Note: the PDK is modified. The flow below ran on IHP SG13G2 with a modified .lib file, in which the cells' delays, pin capacitances and power were randomly rescaled. The results are therefore not those of the original IHP SG13G2. The other PDK files (.lef, .gds, wire RC) are unchanged.

==> src/rtl/l2_miss_queue_if.sv <==
// Request, response and L2-side signal bundle for l2_miss_queue.
// The slave modport is the queue itself; the master modport is the requester/L2 side.
interface l2_miss_queue_if #(
    parameter int ADDR_WIDTH = 11,
    parameter int DATA_WIDTH = 32
);
    logic                  req_valid;
    logic                  req_ready;
    logic [ADDR_WIDTH-1:0] req_addr;
    logic                  resp_valid;
    logic                  resp_ready;
    logic [ADDR_WIDTH-1:0] resp_addr;
    logic                  resp_hit;
    logic [DATA_WIDTH-1:0] resp_data;
    logic                  l2_read;
    logic [ADDR_WIDTH-1:0] l2_addr;
    logic                  l2_hit;
    logic [DATA_WIDTH-1:0] l2_read_data;

    modport master (
        output req_valid, req_addr, resp_ready, l2_hit, l2_read_data,
        input  req_ready, resp_valid, resp_addr, resp_hit, resp_data, l2_read, l2_addr
    );

    modport slave (
        input  req_valid, req_addr, resp_ready, l2_hit, l2_read_data,
        output req_ready, resp_valid, resp_addr, resp_hit, resp_data, l2_read, l2_addr
    );
endinterface

==> src/rtl/l2_miss_queue.sv <==
// L1-miss FIFO feeding a single-outstanding L2 lookup with a valid/ready response channel.
// Optional hit/miss counters are enabled with `define L2Q_STATS_EN.
module l2_miss_queue #(
    parameter int ADDR_WIDTH = 11,
    parameter int DATA_WIDTH = 32,
    parameter int DEPTH      = 4,
    parameter int L2_LAT     = 1
) (
    input  logic                         clk,
    input  logic                         rst,
    l2_miss_queue_if.slave               bus,
    output logic [$clog2(DEPTH+1)-1:0]   count
`ifdef L2Q_STATS_EN
    ,
    output logic [15:0]                  stat_hits,
    output logic [15:0]                  stat_misses
`endif
);
    localparam int PTR_W = $clog2(DEPTH);
    localparam int CNT_W = $clog2(DEPTH + 1);
    localparam int LAT_W = $clog2(L2_LAT + 1);

    typedef enum logic [1:0] {IDLE, ISSUE, WAIT, RESP} state_t;

    state_t                state;
    logic [ADDR_WIDTH-1:0] fifo_mem [DEPTH];
    logic [PTR_W-1:0]      wr_ptr;
    logic [PTR_W-1:0]      rd_ptr;
    logic [ADDR_WIDTH-1:0] inflight_addr;
    logic [LAT_W-1:0]      wait_cnt;
    logic                  l2_read_q;
    logic                  resp_valid_q;
    logic                  resp_hit_q;
    logic [DATA_WIDTH-1:0] resp_data_q;
    logic                  push;
    logic                  pop;
    logic                  sample;

    function automatic logic [15:0] sat_inc(input logic [15:0] v);
        return (v == 16'hFFFF) ? v : v + 16'd1;
    endfunction

    // Ready comes from the registered count, so a full FIFO rejects a push even while popping.
    assign bus.req_ready  = (count != CNT_W'(DEPTH));
    assign push           = bus.req_valid && bus.req_ready;
    assign pop            = (state == IDLE) && (count != '0);
    assign sample         = (state == WAIT) && (wait_cnt == LAT_W'(1));

    assign bus.l2_read    = l2_read_q;
    assign bus.l2_addr    = inflight_addr;
    assign bus.resp_addr  = inflight_addr;
    assign bus.resp_valid = resp_valid_q;
    assign bus.resp_hit   = resp_hit_q;
    assign bus.resp_data  = resp_data_q;

    always_ff @(posedge clk) begin
        if (push) fifo_mem[wr_ptr] <= bus.req_addr;
    end

    always_ff @(posedge clk or negedge rst) begin
        if (!rst) begin
            wr_ptr <= '0;
            rd_ptr <= '0;
            count  <= '0;
        end else begin
            if (push) wr_ptr <= wr_ptr + PTR_W'(1);
            if (pop)  rd_ptr <= rd_ptr + PTR_W'(1);
            count <= count + CNT_W'(push) - CNT_W'(pop);
        end
    end

    always_ff @(posedge clk or negedge rst) begin
        if (!rst) begin
            state         <= IDLE;
            inflight_addr <= '0;
            wait_cnt      <= '0;
            l2_read_q     <= 1'b0;
            resp_valid_q  <= 1'b0;
            resp_hit_q    <= 1'b0;
            resp_data_q   <= '0;
        end else begin
            case (state)
                IDLE: begin
                    if (pop) begin
                        inflight_addr <= fifo_mem[rd_ptr];
                        l2_read_q     <= 1'b1;
                        state         <= ISSUE;
                    end
                end
                ISSUE: begin
                    l2_read_q <= 1'b0;
                    wait_cnt  <= LAT_W'(L2_LAT);
                    state     <= WAIT;
                end
                WAIT: begin
                    if (sample) begin
                        resp_hit_q   <= bus.l2_hit;
                        resp_data_q  <= bus.l2_read_data;
                        resp_valid_q <= 1'b1;
                        state        <= RESP;
                    end else begin
                        wait_cnt <= wait_cnt - LAT_W'(1);
                    end
                end
                RESP: begin
                    if (bus.resp_ready) begin
                        resp_valid_q <= 1'b0;
                        state        <= IDLE;
                    end
                end
                default: state <= IDLE;
            endcase
        end
    end

`ifdef L2Q_STATS_EN
    always_ff @(posedge clk or negedge rst) begin
        if (!rst) begin
            stat_hits   <= '0;
            stat_misses <= '0;
        end else if (sample) begin
            if (bus.l2_hit) stat_hits   <= sat_inc(stat_hits);
            else            stat_misses <= sat_inc(stat_misses);
        end
    end
`endif
endmodule

==> src/flat_wrapper.sv <==
// flat-port wrapper written by rule: the top's interface ports become plain ports
module l2_miss_queue_flat 
#(
    parameter int ADDR_WIDTH = 11,
    parameter int DATA_WIDTH = 32,
    parameter int DEPTH      = 4,
    parameter int L2_LAT     = 1
)
  (clk, rst, count, bus_req_valid, bus_req_addr, bus_resp_ready, bus_l2_hit, bus_l2_read_data, bus_req_ready, bus_resp_valid, bus_resp_addr, bus_resp_hit, bus_resp_data, bus_l2_read, bus_l2_addr);
  l2_miss_queue_if #(.ADDR_WIDTH(ADDR_WIDTH), .DATA_WIDTH(DATA_WIDTH)) bus_i ();
  input  logic clk;
  input  logic rst;
  output logic [$clog2(DEPTH+1)-1:0] count;
  input wire logic [$bits(bus_i.req_valid)-1:0] bus_req_valid;
  input wire logic [$bits(bus_i.req_addr)-1:0] bus_req_addr;
  input wire logic [$bits(bus_i.resp_ready)-1:0] bus_resp_ready;
  input wire logic [$bits(bus_i.l2_hit)-1:0] bus_l2_hit;
  input wire logic [$bits(bus_i.l2_read_data)-1:0] bus_l2_read_data;
  output wire logic [$bits(bus_i.req_ready)-1:0] bus_req_ready;
  output wire logic [$bits(bus_i.resp_valid)-1:0] bus_resp_valid;
  output wire logic [$bits(bus_i.resp_addr)-1:0] bus_resp_addr;
  output wire logic [$bits(bus_i.resp_hit)-1:0] bus_resp_hit;
  output wire logic [$bits(bus_i.resp_data)-1:0] bus_resp_data;
  output wire logic [$bits(bus_i.l2_read)-1:0] bus_l2_read;
  output wire logic [$bits(bus_i.l2_addr)-1:0] bus_l2_addr;
  assign bus_i.req_valid = bus_req_valid;
  assign bus_i.req_addr = bus_req_addr;
  assign bus_i.resp_ready = bus_resp_ready;
  assign bus_i.l2_hit = bus_l2_hit;
  assign bus_i.l2_read_data = bus_l2_read_data;
  assign bus_req_ready = bus_i.req_ready;
  assign bus_resp_valid = bus_i.resp_valid;
  assign bus_resp_addr = bus_i.resp_addr;
  assign bus_resp_hit = bus_i.resp_hit;
  assign bus_resp_data = bus_i.resp_data;
  assign bus_l2_read = bus_i.l2_read;
  assign bus_l2_addr = bus_i.l2_addr;
  l2_miss_queue #(.ADDR_WIDTH(ADDR_WIDTH), .DATA_WIDTH(DATA_WIDTH), .DEPTH(DEPTH), .L2_LAT(L2_LAT)) u_core (.clk(clk), .rst(rst), .bus(bus_i), .count(count));
endmodule
==> config.mk <==
export PLATFORM = ihp-sg13g2
export DESIGN_NAME = l2_miss_queue_flat
export DESIGN_NICKNAME = d
export VERILOG_FILES = /design/src/rtl/l2_miss_queue_if.sv /design/src/rtl/l2_miss_queue.sv /design/src/flat_wrapper.sv
export SDC_FILE = /design/constraint.sdc
export NUM_CORES = 1
export LEC_CHECK = 0
export BUFFER_PORTS_ARGS = -buffer_cell sg13g2_buf_1
export CORE_UTILIZATION = 40
export DETAILED_ROUTE_END_ITERATION = 16
export GPL_TIMING_DRIVEN = 0
export LIB_FILES = /design/modified/sg13g2_stdcell_typ_1p20V_25C.lib
export SYNTH_ARGS = -nofsm -noshare
export SYNTH_HDL_FRONTEND = slang
export SYNTH_SLANG_ARGS = --single-unit
==> constraint.sdc <==
create_clock -name clk -period 1.7 [get_ports clk]
set_clock_uncertainty 0.15 [all_clocks]
set_input_delay 0.34 -clock clk [delete_from_list [all_inputs] [get_ports clk]]
set_output_delay 0.34 -clock clk [all_outputs]
set_load 0.1 [all_outputs]
==> ihp-sg13g2_excerpts/config.mk <==
# Some lines of ihp-sg13g2/config.mk
# The design's config.mk overrides what is set with ?=.
export DONT_USE_CELLS += \
sg13g2_lgcp_1 \
sg13g2_sighold \
sg13g2_slgcp_1 \
sg13g2_dfrbp_2
export MIN_ROUTING_LAYER    ?= Metal2
export MAX_ROUTING_LAYER    ?= Metal5
==> ihp-sg13g2_excerpts/tech.lef <==
# Some lines of ihp-sg13g2/lef/sg13g2_tech.lef
LAYER Metal2
  TYPE ROUTING ;
  DIRECTION VERTICAL ;
  PITCH 0.48 ;
  WIDTH 0.20 ;
END Metal2
LAYER Metal3
  TYPE ROUTING ;
  DIRECTION HORIZONTAL ;
  PITCH 0.42 ;
  WIDTH 0.20 ;
END Metal3
LAYER Metal4
  TYPE ROUTING ;
  DIRECTION VERTICAL ;
  PITCH 0.48 ;
  WIDTH 0.20 ;
END Metal4
LAYER Metal5
  TYPE ROUTING ;
  DIRECTION HORIZONTAL ;
  PITCH 0.42 ;
  WIDTH 0.20 ;
END Metal5
# Some lines of ihp-sg13g2/lef/sg13g2_stdcell.lef
SITE CoreSite
  CLASS CORE ;
  SIZE 0.48 BY 3.78 ;
END CoreSite
==> ihp-sg13g2_excerpts/setRC.tcl <==
# Some lines of ihp-sg13g2/setRC.tcl
# kohm/um and pF/um, for estimates until the routed wires are extracted.
set_layer_rc -layer Metal2 -resistance 2.53519E-03 -capacitance 1.69121E-04
set_layer_rc -layer Metal3 -resistance 1.54329E-03 -capacitance 1.82832E-04
set_layer_rc -layer Metal4 -resistance 6.31424E-04 -capacitance 1.66454E-04
set_layer_rc -layer Metal5 -resistance 6.84051E-04 -capacitance 8.57431E-05
set_wire_rc -signal -resistance 2.07259E-03 -capacitance 1.73072E-04
set_wire_rc -clock -resistance 2.48603E-03 -capacitance 1.44812E-04
==> ihp-sg13g2_excerpts/modified/cells.lib <==
/* modified .lib (not the original values) */
/* Excerpt of the modified library that the flow read. Cells: for some kinds of gate, the type with
   the most total area after synthesis of run 1. Some cells of the worst setup path after layout of
   run 1 are included. Some of that path's arcs have their delay table, with only the index points
   near the path's slews and loads. The other tables are samples, cut to their first index points.
   Other cells, attributes and tables are omitted. */
/* /design/modified/sg13g2_stdcell_typ_1p20V_25C.lib (modified) */
library (sg13g2_stdcell_typ_1p20V_25C) {
  delay_model : table_lookup;
  capacitive_load_unit (1,pf);
  leakage_power_unit : "1pW";
  time_unit : "1ns";
  voltage_unit : "1V";
  input_threshold_pct_fall : 50;
  input_threshold_pct_rise : 50;
  nom_voltage : 1.2;
  output_threshold_pct_fall : 50;
  output_threshold_pct_rise : 50;
  slew_lower_threshold_pct_fall : 20;
  slew_lower_threshold_pct_rise : 20;
  slew_upper_threshold_pct_fall : 80;
  slew_upper_threshold_pct_rise : 80;
  power_lut_template (POWER_7x7ds1) {
    variable_1 : input_transition_time;
    variable_2 : total_output_net_capacitance;
  }
  lu_table_template (TIMING_DELAY_7x7ds1) {
    variable_1 : input_net_transition;
    variable_2 : total_output_net_capacitance;
  }
  power_lut_template (passive_POWER_7x1ds1) {
    variable_1 : input_transition_time;
  }
  cell (sg13g2_a21oi_1) {
    area : 9.072;
    cell_leakage_power : 131.649;
    pin (Y) {
      direction : "output";
      function : "!((A1*A2)+B1)";
      timing () {
        related_pin : "A1";
        timing_sense : negative_unate;
        timing_type : combinational;
        cell_rise (TIMING_DELAY_7x7ds1) {
          index_1 ("0.0186, 0.0966");
          index_2 ("0.001, 0.0234");
          values ( \
            "0.0501939, 0.191212", \
            "0.0777331, 0.225943" \
          );
        }
      }
    }
    pin (A1) {
      direction : "input";
      capacitance : 0.00250155;
    }
    pin (A2) {
      direction : "input";
      capacitance : 0.00253108;
    }
    pin (B1) {
      direction : "input";
      capacitance : 0.00238898;
    }
  }
  cell (sg13g2_and2_1) {
    area : 9.072;
    cell_leakage_power : 206.415;
    pin (X) {
      direction : "output";
      function : "(A*B)";
      timing () {
        related_pin : "A";
        timing_sense : positive_unate;
        timing_type : combinational;
        cell_rise (TIMING_DELAY_7x7ds1) {
          index_1 ("0.0186, 0.0966, 0.174");
          index_2 ("0.001, 0.0234, 0.039");
          values ( \
            "0.0470712, 0.0959082, 0.126937", \
            "0.0699259, 0.119454, 0.150429", \
            "0.0849238, 0.135038, 0.166174" \
          );
        }
      }
    }
    pin (A) {
      direction : "input";
      capacitance : 0.00200862;
    }
    pin (B) {
      direction : "input";
      capacitance : 0.00200353;
    }
  }
  cell (sg13g2_buf_1) {
    area : 7.2576;
    pin (X) {
      direction : "output";
      function : "A";
      timing () {
        related_pin : "A";
        timing_sense : positive_unate;
        timing_type : combinational;
        cell_rise (TIMING_DELAY_7x7ds1) {
          index_1 ("0.0186, 0.0966");
          index_2 ("0.0648, 0.108, 0.18");
          values ( \
            "0.297757, 0.45275, 0.711071", \
            "0.34145, 0.496681, 0.754877" \
          );
        }
      }
    }
    pin (A) {
      direction : "input";
      capacitance : 0.00210495;
    }
  }
  cell (sg13g2_buf_8) {
    area : 23.5872;
    cell_leakage_power : 1108.3;
    pin (X) {
      direction : "output";
      function : "A";
      internal_power () {
        related_pin : "A";
        rise_power (POWER_7x7ds1) {
          index_1 ("0.0186, 0.0966, 0.174");
          index_2 ("0.001, 0.1872, 0.312");
          values ( \
            "0.024358, 0.0271438, 0.0272847", \
            "0.0238781, 0.0258058, 0.0264723", \
            "0.024178, 0.0254023, 0.0255545" \
          );
        }
      }
    }
    pin (A) {
      direction : "input";
      capacitance : 0.00796618;
    }
  }
  cell (sg13g2_dfrbpq_1) {
    area : 48.9888;
    cell_leakage_power : 576.883;
    pin (Q) {
      direction : "output";
      function : "IQ";
      timing () {
        related_pin : "CLK";
        timing_sense : non_unate;
        timing_type : rising_edge;
        cell_rise (TIMING_DELAY_7x7ds1) {
          index_1 ("0.0186, 0.0966");
          index_2 ("0.001, 0.0234");
          values ( \
            "0.17038, 0.241496", \
            "0.211332, 0.283075" \
          );
        }
      }
    }
    pin (CLK) {
      direction : "input";
      capacitance : 0.00265889;
      internal_power () {
        rise_power (passive_POWER_7x1ds1) {
          index_1 ("0.0186, 0.0966");
          values ( \
            "0.00640714, 0.00618309" \
          );
        }
      }
    }
    pin (D) {
      direction : "input";
      capacitance : 0.00136284;
    }
    pin (RESET_B) {
      direction : "input";
      capacitance : 0.00488319;
    }
    ff (IQ,IQN) {
      clear : "RESET_B'";
      clocked_on : "CLK";
      next_state : "D";
    }
  }
  cell (sg13g2_inv_1) {
    area : 5.4432;
    cell_leakage_power : 72.4537;
    pin (Y) {
      direction : "output";
      function : "!(A)";
      timing () {
        related_pin : "A";
        timing_sense : negative_unate;
        timing_type : combinational;
        cell_rise (TIMING_DELAY_7x7ds1) {
          index_1 ("0.0186, 0.0966");
          index_2 ("0.001, 0.0234, 0.039");
          values ( \
            "0.0158348, 0.0653706, 0.0986655", \
            "0.0306717, 0.0980818, 0.132703" \
          );
        }
      }
    }
    pin (A) {
      direction : "input";
      capacitance : 0.00286745;
    }
  }
  cell (sg13g2_mux2_1) {
    area : 18.144;
    cell_leakage_power : 450.8;
    pin (X) {
      direction : "output";
      function : "(!S*A0)+(S*A1)";
      timing () {
        related_pin : "A0";
        timing_sense : positive_unate;
        timing_type : combinational;
        cell_rise (TIMING_DELAY_7x7ds1) {
          index_1 ("0.0186, 0.0966");
          index_2 ("0.001, 0.0234");
          values ( \
            "0.0785401, 0.148746", \
            "0.113845, 0.184382" \
          );
        }
      }
      internal_power () {
        related_pin : "S";
        rise_power (POWER_7x7ds1) {
          index_1 ("0.0186, 0.0966");
          index_2 ("0.001, 0.0234, 0.039");
          values ( \
            "0.0084414, 0.00879535, 0.00882093", \
            "0.00835645, 0.00869246, 0.00874677" \
          );
        }
      }
    }
    pin (A0) {
      direction : "input";
      capacitance : 0.00241908;
    }
    pin (A1) {
      direction : "input";
      capacitance : 0.00250961;
    }
    pin (S) {
      direction : "input";
      capacitance : 0.00439377;
    }
  }
  cell (sg13g2_nand2_1) {
    area : 7.2576;
    cell_leakage_power : 103.994;
    pin (Y) {
      direction : "output";
      function : "!(A*B)";
      timing () {
        related_pin : "A";
        timing_sense : negative_unate;
        timing_type : combinational;
        cell_rise (TIMING_DELAY_7x7ds1) {
          index_1 ("0.0186, 0.0966");
          index_2 ("0.001, 0.0234, 0.039");
          values ( \
            "0.0211277, 0.0807801, 0.120989", \
            "0.0406462, 0.120447, 0.162091" \
          );
        }
      }
    }
    pin (A) {
      direction : "input";
      capacitance : 0.00251076;
    }
    pin (B) {
      direction : "input";
      capacitance : 0.00259096;
    }
  }
  cell (sg13g2_nor2_1) {
    area : 7.2576;
    cell_leakage_power : 142.628;
    pin (Y) {
      direction : "output";
      function : "!(A+B)";
      timing () {
        related_pin : "A";
        timing_sense : negative_unate;
        timing_type : combinational;
        cell_rise (TIMING_DELAY_7x7ds1) {
          index_1 ("0.0186, 0.0966, 0.174");
          index_2 ("0.001, 0.0234");
          values ( \
            "0.0482401, 0.198855", \
            "0.0754522, 0.234646", \
            "0.0902382, 0.265875" \
          );
        }
      }
    }
    pin (A) {
      direction : "input";
      capacitance : 0.00288865;
    }
    pin (B) {
      direction : "input";
      capacitance : 0.00277311;
    }
  }
  cell (sg13g2_o21ai_1) {
    area : 9.072;
    cell_leakage_power : 239.35;
    pin (Y) {
      direction : "output";
      function : "!((A1+A2)*B1)";
      timing () {
        related_pin : "A1";
        timing_sense : negative_unate;
        timing_type : combinational;
        cell_rise (TIMING_DELAY_7x7ds1) {
          index_1 ("0.0186, 0.0966, 0.174");
          index_2 ("0.001, 0.0234");
          values ( \
            "0.0501311, 0.16772", \
            "0.0715112, 0.192024", \
            "0.085413, 0.212824" \
          );
        }
      }
    }
    pin (A1) {
      direction : "input";
      capacitance : 0.00276467;
    }
    pin (A2) {
      direction : "input";
      capacitance : 0.00273929;
    }
    pin (B1) {
      direction : "input";
      capacitance : 0.0026319;
    }
  }
  cell (sg13g2_or3_1) {
    area : 12.7008;
    cell_leakage_power : 128.019;
    pin (X) {
      direction : "output";
      function : "(A+B+C)";
      timing () {
        related_pin : "A";
        timing_sense : positive_unate;
        timing_type : combinational;
        cell_rise (TIMING_DELAY_7x7ds1) {
          index_1 ("0.0186, 0.0966");
          index_2 ("0.001, 0.0234, 0.039");
          values ( \
            "0.050354, 0.103114, 0.137207", \
            "0.0822448, 0.135312, 0.169375" \
          );
        }
      }
    }
    pin (A) {
      direction : "input";
      capacitance : 0.00274988;
    }
    pin (B) {
      direction : "input";
      capacitance : 0.00267929;
    }
    pin (C) {
      direction : "input";
      capacitance : 0.00254726;
    }
  }
  cell (sg13g2_tiehi) {
    area : 7.2576;
    cell_leakage_power : 75.4859;
    pin (L_HI) {
      direction : "output";
      function : "1";
    }
  }
  cell (sg13g2_xnor2_1) {
    area : 14.5152;
    cell_leakage_power : 334.999;
    pin (Y) {
      direction : "output";
      function : "!(A^B)";
      timing () {
        related_pin : "A";
        timing_sense : non_unate;
        timing_type : combinational;
        cell_rise (TIMING_DELAY_7x7ds1) {
          index_1 ("0.0186, 0.0966, 0.174");
          index_2 ("0.001, 0.0234");
          values ( \
            "0.0658193, 0.225562", \
            "0.0991447, 0.264485", \
            "0.119847, 0.298104" \
          );
        }
      }
    }
    pin (A) {
      direction : "input";
      capacitance : 0.00460987;
    }
    pin (B) {
      direction : "input";
      capacitance : 0.00417241;
    }
  }
}
(results with the modified .lib)
# == Word-level counts from Yosys, hierarchy flattened ==
# Memories as Yosys holds them, arrays and structs flattened. A register that Yosys moved wholly into a read port is not among the register bits.
# Cells that the tools add are included.
# Widths: inputs -> output; s select.
# totals
mem_count,1
out_inout_bits,61
input_bits,48
register_bits,45
ram_bits,44
word_cells,51
# mem_list
name,depth,word_bits,rd,rd_ports_with_merged_regs,write_ports,line,source
u_core.fifo_mem,4,11,1,1,1,l2_miss_queue.sv:26,logic [ADDR_WIDTH-1:0] fifo_mem [DEPTH];
# op_classes
n_reduce_logical,15
eq_ne,8
n_mux,13
addsub,5
# ops
operator,count
$pmux 2 s4,1
$reduce_and 2->1,4
$mux 1,6
$mux 2,3
$pmux 1 s2,3
$reduce_and 3->1,2
$reduce_bool 2->1,3
$add 2x1->2 const B,2
$eq 2x2->1 const B,2
$ne 2x1->1 const B,2
$ne 2x2->1 const B,2
$add 3x1->3,1
$logic_and 1x1->1,3
$ne 3x3->1 const B,1
$reduce_bool 3->1,1
$sub 3x1->3,1
$eq 2x1->1 const B,1
$logic_not 2->1,1
$logic_not 1->1,1
$sub 1x1->1 const B,1

# == Depth between registers and ports, before layout ==
# Gate-level depths: netlist of run 1.
# logic_depth
depth_word,4
ltp_mapped,5
ltp_nobuf,4

# == Least setup slack after synthesis of run 1 ==
# OpenSTA, ideal clock, no wires.
# synth_path
kind,register to register
from,register u_core.count[2]
to,memory u_core.fifo_mem[3][0]
arrival_time_ps,1508
path_stages_with_launch,5
setup_time_ps,133
period_less_slack_ps,1791
setup_slack_ps,-91
t_required_ps,1417
n_path_buf,1
path_cell_list,dfrbpq_1 -> nand2_2 -> nand4_1 -> buf_4 -> mux2_1
# synth_via
elab_chain_cells,4
# synth_lines
item,line,source
start: declaration,l2_miss_queue.sv:12,output logic [$clog2(DEPTH+1)-1:0] count
start signal: assignment,l2_miss_queue.sv:68,count <= count + CNT_W'(push) - CNT_W'(pop);
$ne 3x3->1,l2_miss_queue.sv:44,assign bus.req_ready = (count != CNT_W'(DEPTH));
via bus_req_ready,flat_wrapper.sv:19,output wire logic [$bits(bus_i.req_ready)-1:0] bus_req_ready;
$logic_and 1x1->1,l2_miss_queue.sv:45,assign push = bus.req_valid && bus.req_ready;
$mux 1,l2_miss_queue.sv:57,if (push) fifo_mem[wr_ptr] <= bus.req_addr;
$mux 1 (not written as such),l2_miss_queue.sv:57,
end: declaration,l2_miss_queue.sv:26,
# The timed path passes the listed nets, and every way through them passes these cells.

# == Worst setup path in the final report of run 1 ==
# layout_path
from,"register u_core.resp_data_q[30], in the netlist u_core.bus.resp_data[30]"
to,output port bus_resp_data[30]
# layout_lines
item,line,source
start: declaration,l2_miss_queue.sv:34,logic [DATA_WIDTH-1:0] resp_data_q;
start signal: assignment,l2_miss_queue.sv:98,resp_data_q <= bus.l2_read_data;
end: declaration,flat_wrapper.sv:23,output wire logic [$bits(bus_i.resp_data)-1:0] bus_resp_data;
# No word-level cell between the ends.

# == Cells and area after synthesis of run 1, for the excerpt's cell types ==
# synth_cell_usage
cell,count,area_um2
dfrbpq_1,100,4898.9
mux2_1,91,1651.1
buf_8,5,117.9
buf_1,12,87.1
nand2_1,8,58.1
xnor2_1,4,58.1
o21ai_1,4,36.3
a21oi_1,3,27.2
nor2_1,3,21.8
and2_1,2,18.1
inv_1,3,16.3
or3_1,1,12.7
tiehi,1,7.3
types not in the excerpt (15),37,714.9
total,274,7725.7

# == Cell delays on the worst setup path of the routed design of run 1 ==
# Extracted parasitics: loads include the wires, and delays are computed at the effective capacitance, not at the whole load.
# layout_path_start
kind,register to output
launch_clock_arrival_ns,0.4385
# layout_arcs
cell,arc,edge_in_out,wire_delay_in_ns,input_transition_ns,fanout,output_load_pF,cell_delay_ns
dfrbpq_1,CLK -> Q,rise -> rise,0.0000,0.0494,2,0.0150,0.2312
buf_1,A -> X,rise -> rise,0.0003,0.0757,1,0.1040,0.4692
# layout_path_end
arrival_time_ns,1.1407
t_required_ns,1.2100
setup_slack_ns,0.0693

(results with the modified .lib)
==> impl_results.md, run 1 <==
- Status: finished with violations
- Violated checks: max-fanout violations
- Dpl cells: ~450
- RSZ-0062 raised after global routing: false
- WS Path Type: flip-flop to primary output
- CTS tree: done
- Worst-path maximum fanout: 2
- Number of synthesized register bits: 100
- Crit path cell chain: buf_1
- Post-Syn Area: 7730 µm²
- CTS buffer count: 17
- Port bufs: 108
- Unique masters post-synth: 28
- Post-DP HPWL: about 11 mm
- Taps Inserted: 0
- Vias after detailed routing: about 2.8k
- H-tree Lvls: 4
- Final WL: between 15 and 20 mm
- Crit path time final: between 1.5 and 2 ns
- Max stage delay on crit path: roughly 0.47 ns
- Setup ws final: a little under 0.07 ns
- Number of global-route vias before repair: roughly 3.1k
- Largest net degree at the start of global routing: 17
- GR Overflow Total: 0
- Final Max Slew Viols: 0
- Die Wd: roughly 170 µm
- Global-route wire length before repair: 23.2 mm
- Post-layout net count: 554
- Syn-to-layout area delta: 31.8%
- Data arrival, critical path: around 1.1 ns
- Slew HR: around 77%
- Drt first pass iters: 4
- Most common cell after layout, fill and taps aside: buf_1
- Drt drc: 0
- Yosys warning total: 1
- WP buf/inv: 1
- Total global-route track usage: slightly below 7%
- Reg clk slew, reported paths: 0.05 ns
- Final Hold Slack: around 0.015 ns
- Fin Setup TNS: 0 ns
- Layout cell share with drive strength beyond 1: a little under an eighth
- Post-synthesis sequential area ratio: 63.4%
- Setup WS pre-CTS: -0.255 ns
- GPL Wtd Cong: 0.573
- Top cell type's share of synthesized area: between 60% and 70%
- Worst setup EP type: primary output
- Clk root buf: buf_4
- Max-fanout violation count: 1
- Commonest non-fill, non-tap cells in the layout: buf_1 (119), dfrbpq_1 (97), mux2_1 (91), tiehi (44), dlygate4sd3_1 (42)
- # fillers: 955
- CP startpoint kind: flip-flop
- CTS sink cnt: 100
- Worst hold path type: primary input to flip-flop
- DR vias/cell: ~5.4
- Die height: roughly 170 µm
- Top delay family on crit path: buffers and inverters
- Antenna Cells: 0
- Slew @ Worst Pin: roughly 0.57 ns
- Layout Cells excl Fill: around 520
- Critical Path Slowest Stage Cell: buf_1
- Post-synthesis cell count: 274
- Max cap viols: 0
- Clock tree buffer depth: 2
- Die ar.: slightly above 30000 µm²
- Fmax: 613 MHz
- Skew-Pair Late Insertion Delay: roughly 0.44 ns
- 1st-iter DRT viols: approximately 140
- Maximum vdd drop: ~0.0082 V
- ANT nets after route: 0
- Initial antenna violation count: 0
- Largest area contributor in the netlist: dfrbpq_1
- Row cnt: 36
- Hold Vio Cnt, Final: 0
- WP data required: between 1 and 1.5 ns
- Core area: ~19000 µm²
- Mapped Avg Cell Area: ~28 µm²
- Starting density of the core: between 40% and 50%
- Pwr per Cell Area: roughly 900 nW/µm²
- Avg WL per Cell: 29.1 µm
- Crit share post-route: about 96%
- Leak pwr: 828 nW
- Final setup viols: 0
- I/O pin count: around 110
- Ranking of synthesized cells by area: dfrbpq_1 (63%), mux2_1 (21%), mux4_1 (5.4%)
per-layer routing:
metal | vias to the layer above | GRT usage (%) | wire length (µm)
Metal5 | - | 0 | 0
Metal1 | 1502 | - | -
Metal4 | 0 | 0 | 82
Metal3 | 10 | 11.2 | 7000
Metal2 | 1314 | 16.9 | 7990
power breakdown:
part,internal [W],switching (W)
clock network,0.000505,0.000592
registers,0.00278,0.000417
logic,0.00148,0.00331
total,0.00477,0.00432
cell type report:
cell class | count | area, µm² | share of cell area (%)
sequential | 100 | 4900 | 48.1
clock inverter | 12 | 65.3 | 0.641
clock buffer | 20 | 414 | 4.06
inverter | 3 | 16.3 | 0.160
buffer | 23 | 281 | 2.76
multi-input combinational | 147 | 2520 | 24.8
tie | 44 | 319 | 3.14
timing repair buffer | 170 | 1660 | 16.3
registers in the layout (all words and copies together) (netlist names):
register and cells:
u_core.fifo_mem 44, u_core.bus.resp_data 32, u_core.bus.l2_addr 11, u_core.count 3
u_core.rd_ptr 2, u_core.state 2, u_core.wr_ptr 2, u_core.bus.l2_read 1
u_core.bus.resp_hit 1, u_core.bus.resp_valid 1, u_core.wait_cnt 1
repair_timing:
item                                    4_1_cts  5_1_grt
gates resized for setup                      12       13
hold buffers                                 40        2
endpoints found under the hold margin        46        4
endpoints found under the setup margin       12       20
setup buffers                                 0        0
worst paths after layout:
kind	startpoint	endpoint	slack, ns	depth (start not counted)
worst max-delay path	u_core.bus.resp_data[30]	bus_resp_data[30]	0.07	1
worst min-delay path	bus_req_addr[9]	u_core.fifo_mem[1][9]	0.01	2
worst max register to register	u_core.state[1]	u_core.bus.resp_data[17]	0.17	5
worst min register to register	u_core.bus.resp_valid	u_core.bus.resp_valid	0.16	2
max in group asynchronous	rst	u_core.bus.resp_data[21]	0.50	4
min in group asynchronous	rst	u_core.rd_ptr[1]	0.29	2
stage by stage:
| step | utilization, % | cell area, µm² | total power (W) |
|---|---|---|---|
| global route | 54.1 | 10200 | 0.00955 |
| global placement | 46.9 | 8830 | 0.00784 |
| floorplan | - | 8040 | 0.00713 |
| detailed placement | 47.7 | 8970 | 0.00794 |
| CTS | 53.8 | 10100 | 0.00913 |
| finish | 54.1 | 10200 | 0.00909 |
logic make-up (layout without fill, tap and decap cells):
logic type | count (synthesis) | in the layout | synth area share, %
compound gates | 10 | 10 | 1.34
xor+xnor | 5 | 5 | 0.939
mux | 102 | 102 | 26.8
buf+inv | 26 | 228 | 3.85
other cells | 1 | 44 | 0.0939
flops | 100 | 100 | 63.4
simple gates | 30 | 30 | 3.57
synthesized netlist by cell type:
cell / instances
or3_1: 1
nor3_1: 2
o21ai_1: 4
buf_4: 4
mux2_1: 91
and4_1: 1
and3_1: 1
a21o_1: 2
nand2_2: 1
buf_1: 12
dfrbpq_1: 100
xor2_1: 1
and2_1: 2
inv_1: 3
buf_2: 2
nor2_2: 2
nand2b_1: 2
tiehi: 1
mux4_1: 11
xnor2_1: 4
nand2_1: 8
buf_8: 5
nand4_1: 3
or2_1: 1
a21oi_1: 3
nor2_1: 3
nand3_1: 3
a21oi_2: 1
Note: power is estimated with default switching activity, not from simulation.
==> run 2, diff against run 1 <==
- CTS_BUF_LIST: not set -> sg13g2_buf_16
(results with the modified .lib)
==> run 2 against run 1 <==
  * The flow still finishes with violations (max-fanout violations)
  * Fmax is 1.6% higher
  * Power is 5.0% higher
  * Clock power is 52% higher
  * Global-route usage is 0.66 points lower
  * Critical endpoint is now bus_req_ready
==> impl_results.md, run 2 (synthesized netlist as in run 1, its figures left out) <==
- WP data required: 1.21 ns (about the same)
- Core area: 18800 µm² (unchanged)
- Die ar.: 30300 µm² (unchanged)
- Biggest register: u_core.fifo_mem (unchanged)
- GR Overflow Total: 0 (unchanged)
- Total global-route track usage: 6.22% (was 6.88%)
- Maximum vdd drop: 0.00460 V (was 0.00816 V)
- Top delay family on crit path: buffers and inverters (unchanged)
- Number of global-route vias before repair: 2924 (was 3127)
- Worst setup EP type: primary output (unchanged)
- Pwr per Cell Area: 970 nW/µm² (was 892 nW/µm²)
- Row cnt: 36 (unchanged)
- Hold Vio Cnt, Final: 0 (unchanged)
- Syn-to-layout area delta: 27.2% (was 31.8%)
- Setup ws final: 0.0949 ns (was 0.0693 ns)
- CTS sink cnt: 100 (unchanged)
- # fillers: 975 (was 955)
- Critical Path Slowest Stage Cell: buf_1 (unchanged)
- Post-CTS Setup Bufs: 0 (unchanged)
- Global-route wire length before repair: 21.0 mm (was 23.2 mm)
- Crit path cell chain: nor2_2, nand2_2, buf_1 (was buf_1)
- Largest net degree at the start of global routing: 17 (unchanged)
- Max cap viols: 0 (unchanged)
- I/O pin count: 109 (unchanged)
- GPL Wtd Cong: 0.573 (unchanged)
- CTS buffer count: 17 (unchanged)
- Data arrival, critical path: 1.12 ns (was 1.14 ns)
- Taps Inserted: 0 (unchanged)
- Crit share post-route: 94.4% (was 95.9%)
- Violated checks: max-fanout violations (unchanged)
- Clock tree buffer depth: 2 (unchanged)
- Avg WL per Cell: 28.4 µm (was 29.1 µm)
- Setup crit start: u_core.count[1] (was u_core.bus.resp_data[30])
- Die height: 174 µm (unchanged)
- WL Metal2: 6.82 mm (was 7.99 mm)
- Skew-Pair Late Insertion Delay: 0.28 ns (was 0.44 ns)
- Port bufs: 108 (unchanged)
- Die Wd: 174 µm (unchanged)
- Clk root buf: buf_16 (was buf_4)
- Starting density of the core: 41.1% (unchanged)
- WP buf/inv: 1 (unchanged)
- Final Power: 0.00954 W (was 0.00909 W)
- Vias after detailed routing: 2598 (was 2826)
- Top sig layer: Metal4 (unchanged)
- Fin Setup TNS: 0 ns (unchanged)
- Leak pwr: 850 nW (was 828 nW)
- Layout Cells excl Fill: 477 (was 519)
- ANT nets after route: 0 (unchanged)
- Initial antenna violation count: 0 (unchanged)
- Seq. cell area: 4900 µm² (unchanged)
- Antenna Cells: 0 (unchanged)
- H-tree Lvls: 4 (unchanged)
- 1st-iter DRT viols: 99 (was 136)
- Metal4 routed WL: 39 µm (was 82 µm)
- Status: finished with violations (unchanged)
- Drt first pass iters: 4 (unchanged)
- Slew HR: 77.5% (was 77.2%)
- Dpl cells: 445 (unchanged)
- Setup WS pre-CTS: -0.255 ns (unchanged)
- CP startpoint kind: flip-flop (unchanged)
- Critical R2R Launch: u_core.state[1] (unchanged)
- Max FFs per register: 44 (unchanged)
- Final Max Slew Viols: 0 (unchanged)
- Max-fanout violation count: 1 (unchanged)
- Slew @ Worst Pin: 0.565 ns (was 0.572 ns)
- Post-DP HPWL: 10.6 mm (unchanged)
- WS Path Type: flip-flop to primary output (unchanged)
- Metal3 routed WL: 6.71 mm (was 7.00 mm)
- Crit path time final: 1.61 ns (was 1.63 ns)
- CTS tree: done (unchanged)
- Drt drc: 0 (unchanged)
- Final WL: 13.6 mm (was 15.1 mm)
- Commonest non-fill, non-tap cells in the layout: buf_1 (137), dfrbpq_1 (97), mux2_1 (91), tiehi (44), inv_1 (18) (was buf_1 (119), dfrbpq_1 (97), mux2_1 (91), tiehi (44), dlygate4sd3_1 (42))
- Worst-path maximum fanout: 8 (was 2)
- Reg clk slew, reported paths: 0.03 ns (was 0.05 ns)
- Fmax: 623 MHz (was 613 MHz)
- Area occupied by multi-input gates: 2520 µm² (unchanged)
- Final setup viols: 0 (unchanged)
- DR vias/cell: 5.45 (about the same)
- Worst hold path type: primary input to flip-flop (unchanged)
- RSZ-0062 raised after global routing: false (unchanged)
- Post-layout net count: 512 (was 554)
- Max stage delay on crit path: 0.46 ns (was 0.47 ns)
- Hold_sp: bus_l2_read_data[15] (was bus_req_addr[9])
- Most common cell after layout, fill and taps aside: buf_1 (unchanged)
- Layout cell share with drive strength beyond 1: 7.97% (was 11.4%)
-- run 2: worst paths after layout --
| path | slack, ns | depth (start not counted) | endpoint |
|---|---|---|---|
| setup / recovery | 0.09 | 3 | bus_req_ready |
| hold / removal | 0.12 | 2 | u_core.bus.resp_data[15] |
| setup reg to reg | 0.18 | 5 | u_core.bus.resp_data[5] |
| hold reg to reg | 0.15 | 2 | u_core.bus.resp_valid |
| max in group asynchronous | 0.32 | 4 | u_core.bus.resp_hit |
| min in group asynchronous | 0.46 | 2 | u_core.rd_ptr[1] |
-- run 2: per-layer routing --
layer	global-route usage, %	up-vias
Metal4	0	0
Metal5	0	-
Metal3	10.7	6
Metal2	14.5	1174
Metal1	-	1418
-- run 2: per-stage QoR --
stage	hold slack (ns)	utilization (%)	instance area, µm²
after floorplan	0.146	-	8040
after global placement	0.135	46.9	8830
after detailed placement	0.139	47.7	8970
after CTS	0.102	52.2	9820
after global routing	0.0828	52.3	9830
final	0.118	52.3	9830
-- run 2: report_power, final --
part	total (W)	switching (W)	internal [W]
Combinational	0.00468	0.00327	0.00141
Clock	0.00167	0.000691	0.000975
Sequential	0.00319	0.000404	0.00279
Total	0.00954	0.00436	0.00517
-- run 2: area by class of cell --
cell class / instances / area share [%]
Sequential cell: 100 / 49.9
Tie cell: 44 / 3.25
Clock buffer: 17 / 7.84
Inverter: 3 / 0.166
Buffer: 23 / 2.86
Timing Repair Buffer: 128 / 9.51
Multi-Input combinational cell: 147 / 25.7
Clock inverter: 15 / 0.831
-- run 2: repair_timing --
action | CTS | global route
hold buffers | 0 | 0
resized for setup | 0 | 3
setup endpoints to repair | 0 | 16
==> run 3, diff against run 2 <==
- CORE_UTILIZATION: 40 -> 58
- PLACE_DENSITY: not set -> 0.88
(results with the modified .lib)
==> run 3 against run 2 <==
  * The flow still finishes with violations (max-fanout violations)
  * Via count up 0.96%
  * First-iteration DRC count up 4.0%
  * Combinational power about the same
  * Power up 0.12%
  * Critical path type is now primary input to flip-flop
  * Count of clock-buffer cells in the layout unchanged
  * Global-route usage up 2.1 points
  * Sequential cell count unchanged
==> impl_results.md, run 3 (synthesized netlist as in run 1, its figures left out) <==
- Fin Setup TNS: 0 ns (unchanged)
- GR Overflow Total: 0 (unchanged)
- Reg-to-reg slack, setup: 0.15 ns (was 0.18 ns)
- Fmax: 621 MHz (was 623 MHz)
- Top delay family on crit path: buffers and inverters (unchanged)
- Leak pwr: 392 nW (was 850 nW)
- I/O pin count: 109 (unchanged)
- CTS buffer count: 17 (unchanged)
- Post-DP HPWL: 10.6 mm (about the same)
- Global-route wire length before repair: 20.6 mm (was 21.0 mm)
- Biggest register: u_core.fifo_mem (unchanged)
- Drt drc: 0 (unchanged)
- Critical Path End: u_core.fifo_mem[1][4] (was bus_req_ready)
- Most common cell after layout, fill and taps aside: buf_1 (unchanged)
- Clock tree buffer depth: 2 (unchanged)
- CTS tree: done (unchanged)
- Critical Path Slowest Stage Cell: buf_1 (unchanged)
- Avg WL per Cell: 28.1 µm (was 28.4 µm)
- Starting density of the core: 59.4% (was 41.1%)
- CP startpoint kind: primary input (was flip-flop)
- Slew HR: 77.1% (was 77.5%)
- Largest net degree at the start of global routing: 17 (unchanged)
- Skew-Pair Late Insertion Delay: 0.28 ns (about the same)
- Stages on the worst setup path: 7 (was 3)
- WP data required: 1.70 ns (was 1.21 ns)
- # fillers: 478 (was 975)
- R2R Path End: u_core.bus.l2_addr[8] (was u_core.bus.resp_data[5])
- WS Path Type: primary input to flip-flop (was flip-flop to primary output)
- Post-layout net count: 511 (was 512)
- Worst setup EP type: flip-flop (was primary output)
- Pwr per Cell Area: 972 nW/µm² (was 970 nW/µm²)
- Reg clk slew, reported paths: 0.03 ns (about the same)
- Final core utilization: 75.5% (was 52.3%)
- WP buf/inv: 5 (was 1)
- Core area: 13000 µm² (was 18800 µm²)
- Max stage delay on crit path: 0.31 ns (was 0.46 ns)
- Syn-to-layout area delta: 27.1% (was 27.2%)
- Worst hold path type: primary input to flip-flop (unchanged)
- Final WL: 13.4 mm (was 13.6 mm)
- Die ar.: 22600 µm² (was 30300 µm²)
- Crit path cell chain: buf_1, buf_2, buf_1, and4_1, buf_4, buf_1, mux2_1 (was nor2_2, nand2_2, buf_1)
- Violated checks: max-fanout violations (unchanged)
- Most used cell, CP: buf_1
- Post-CTS Setup Bufs: 0 (unchanged)
- Hold Vio Cnt, Final: 0 (unchanged)
- Dpl cell area: 8960 µm² (was 8970 µm²)
- Layout cell share with drive strength beyond 1: 7.77% (was 7.97%)
- Final Hold Slack: 0.112 ns (was 0.118 ns)
- GPL Wtd Cong: 0.488 (was 0.573)
- Seq. cell area: 4900 µm² (unchanged)
- R2R depth: 5 (unchanged)
- Max-fanout violation count: 1 (unchanged)
- Slew @ Worst Pin: 0.575 ns (was 0.565 ns)
- Final setup viols: 0 (unchanged)
- Critical R2R Launch: u_core.state[1] (unchanged)
- CTS sink cnt: 100 (unchanged)
- Total global-route track usage: 8.30% (was 6.22%)
- H-tree Lvls: 4 (unchanged)
- Data arrival, critical path: 1.61 ns (was 1.12 ns)
- Initial antenna violation count: 0 (unchanged)
- Taps Inserted: 0 (unchanged)
- Final instance area: 9820 µm² (was 9830 µm²)
- Row cnt: 30 (was 36)
- Crit path time final: 1.61 ns (about the same)
- Status: finished with violations (unchanged)
- RSZ-0062 raised after global routing: false (unchanged)
- Antenna Cells: 0 (unchanged)
- DR vias/cell: 5.51 (was 5.45)
- Worst-path maximum fanout: 8 (unchanged)
- 1st-iter DRT viols: 103 (was 99)
- Maximum vdd drop: 0.0112 V (was 0.00460 V)
- Max FFs per register: 44 (unchanged)
- Final Max Slew Viols: 0 (unchanged)
- Vias after detailed routing: 2623 (was 2598)
- Drt first pass iters: 4 (unchanged)
- Die height: 150 µm (was 174 µm)
- Die Wd: 150 µm (was 174 µm)
- Port bufs: 108 (unchanged)
- Number of global-route vias before repair: 2871 (was 2924)
- Area occupied by multi-input gates: 2520 µm² (unchanged)
- Setup crit start: bus_req_valid (was u_core.count[1])
- Crit share post-route: 94.8% (was 94.4%)
- ANT nets after route: 0 (unchanged)
- Commonest non-fill, non-tap cells in the layout: buf_1 (137), dfrbpq_1 (97), mux2_1 (91), tiehi (44), inv_1 (18) (unchanged)
- Clk root buf: buf_16 (unchanged)
- Max cap viols: 0 (unchanged)
run 3: cell types whose count changed in the layout (fill, tap and decap cells not counted), sizes merged:
cell,change
buf,-1
run 3: worst min path at each step:
stage | startpoint | endpoint | slack [ns] | cells past startpoint
floorplan | u_core.wait_cnt | u_core.wait_cnt | 0.15 | 1
global placement | u_core.bus.resp_valid | u_core.bus.resp_valid | 0.13 | 2
global route | bus_l2_read_data[11] | u_core.bus.resp_data[11] | 0.08 | 2
detailed placement | u_core.bus.resp_valid | u_core.bus.resp_valid | 0.14 | 2
finish | bus_l2_read_data[11] | u_core.bus.resp_data[11] | 0.11 | 2
CTS | bus_l2_read_data[11] | u_core.bus.resp_data[11] | 0.09 | 2
run 3: cell type report:
type / instances / area share, %
clock buffer: 17 / 7.85
buffer: 23 / 2.86
tie: 44 / 3.25
clock inverter: 15 / 0.831
inverter: 3 / 0.166
timing repair buffer: 127 / 9.42
multi-input combinational: 147 / 25.7
sequential: 100 / 49.9
run 3: metal layers:
layer,track usage (%),wire [µm],share of wire (%),up-vias
Metal1,-,-,-,1419
Metal2,20.9,6970,52,1181
Metal3,13.2,6340,47,23
Metal4,0,71,0.53,0
Metal5,0,0,0,-
run 3: repair_timing:
action,in CTS,in global routing
hold buffers,0,0
hold endpoints to repair,0,0
endpoints found under the setup margin,0,2
resized for setup,0,2
run 3: per-stage QoR:
| step | instances | setup slack [ns] | total power (W) |
|---|---|---|---|
| floorplan | 317 | 0.152 | 0.00713 |
| global placement | 425 | -0.755 | 0.00776 |
| detailed placement | 444 | -0.212 | 0.00794 |
| CTS | 476 | 0.0478 | 0.00963 |
| global route | 476 | 0.00511 | 0.0100 |
| finish | 476 | 0.0886 | 0.00955 |
run 3: power by group:
part	switching [W]	internal (W)	total, W
combinational	0.00328	0.00141	0.00469
clock	0.000673	0.000975	0.00165
sequential	0.000422	0.00279	0.00321
run 3: worst reg2reg max path: cells and delay by family, from the launching register on:
family          cells  stage delay [ns]
compound gates      1             0.20
buf+inv             2             0.45
flops               1             0.25
mux                 1             0.23
simple gates        1             0.14
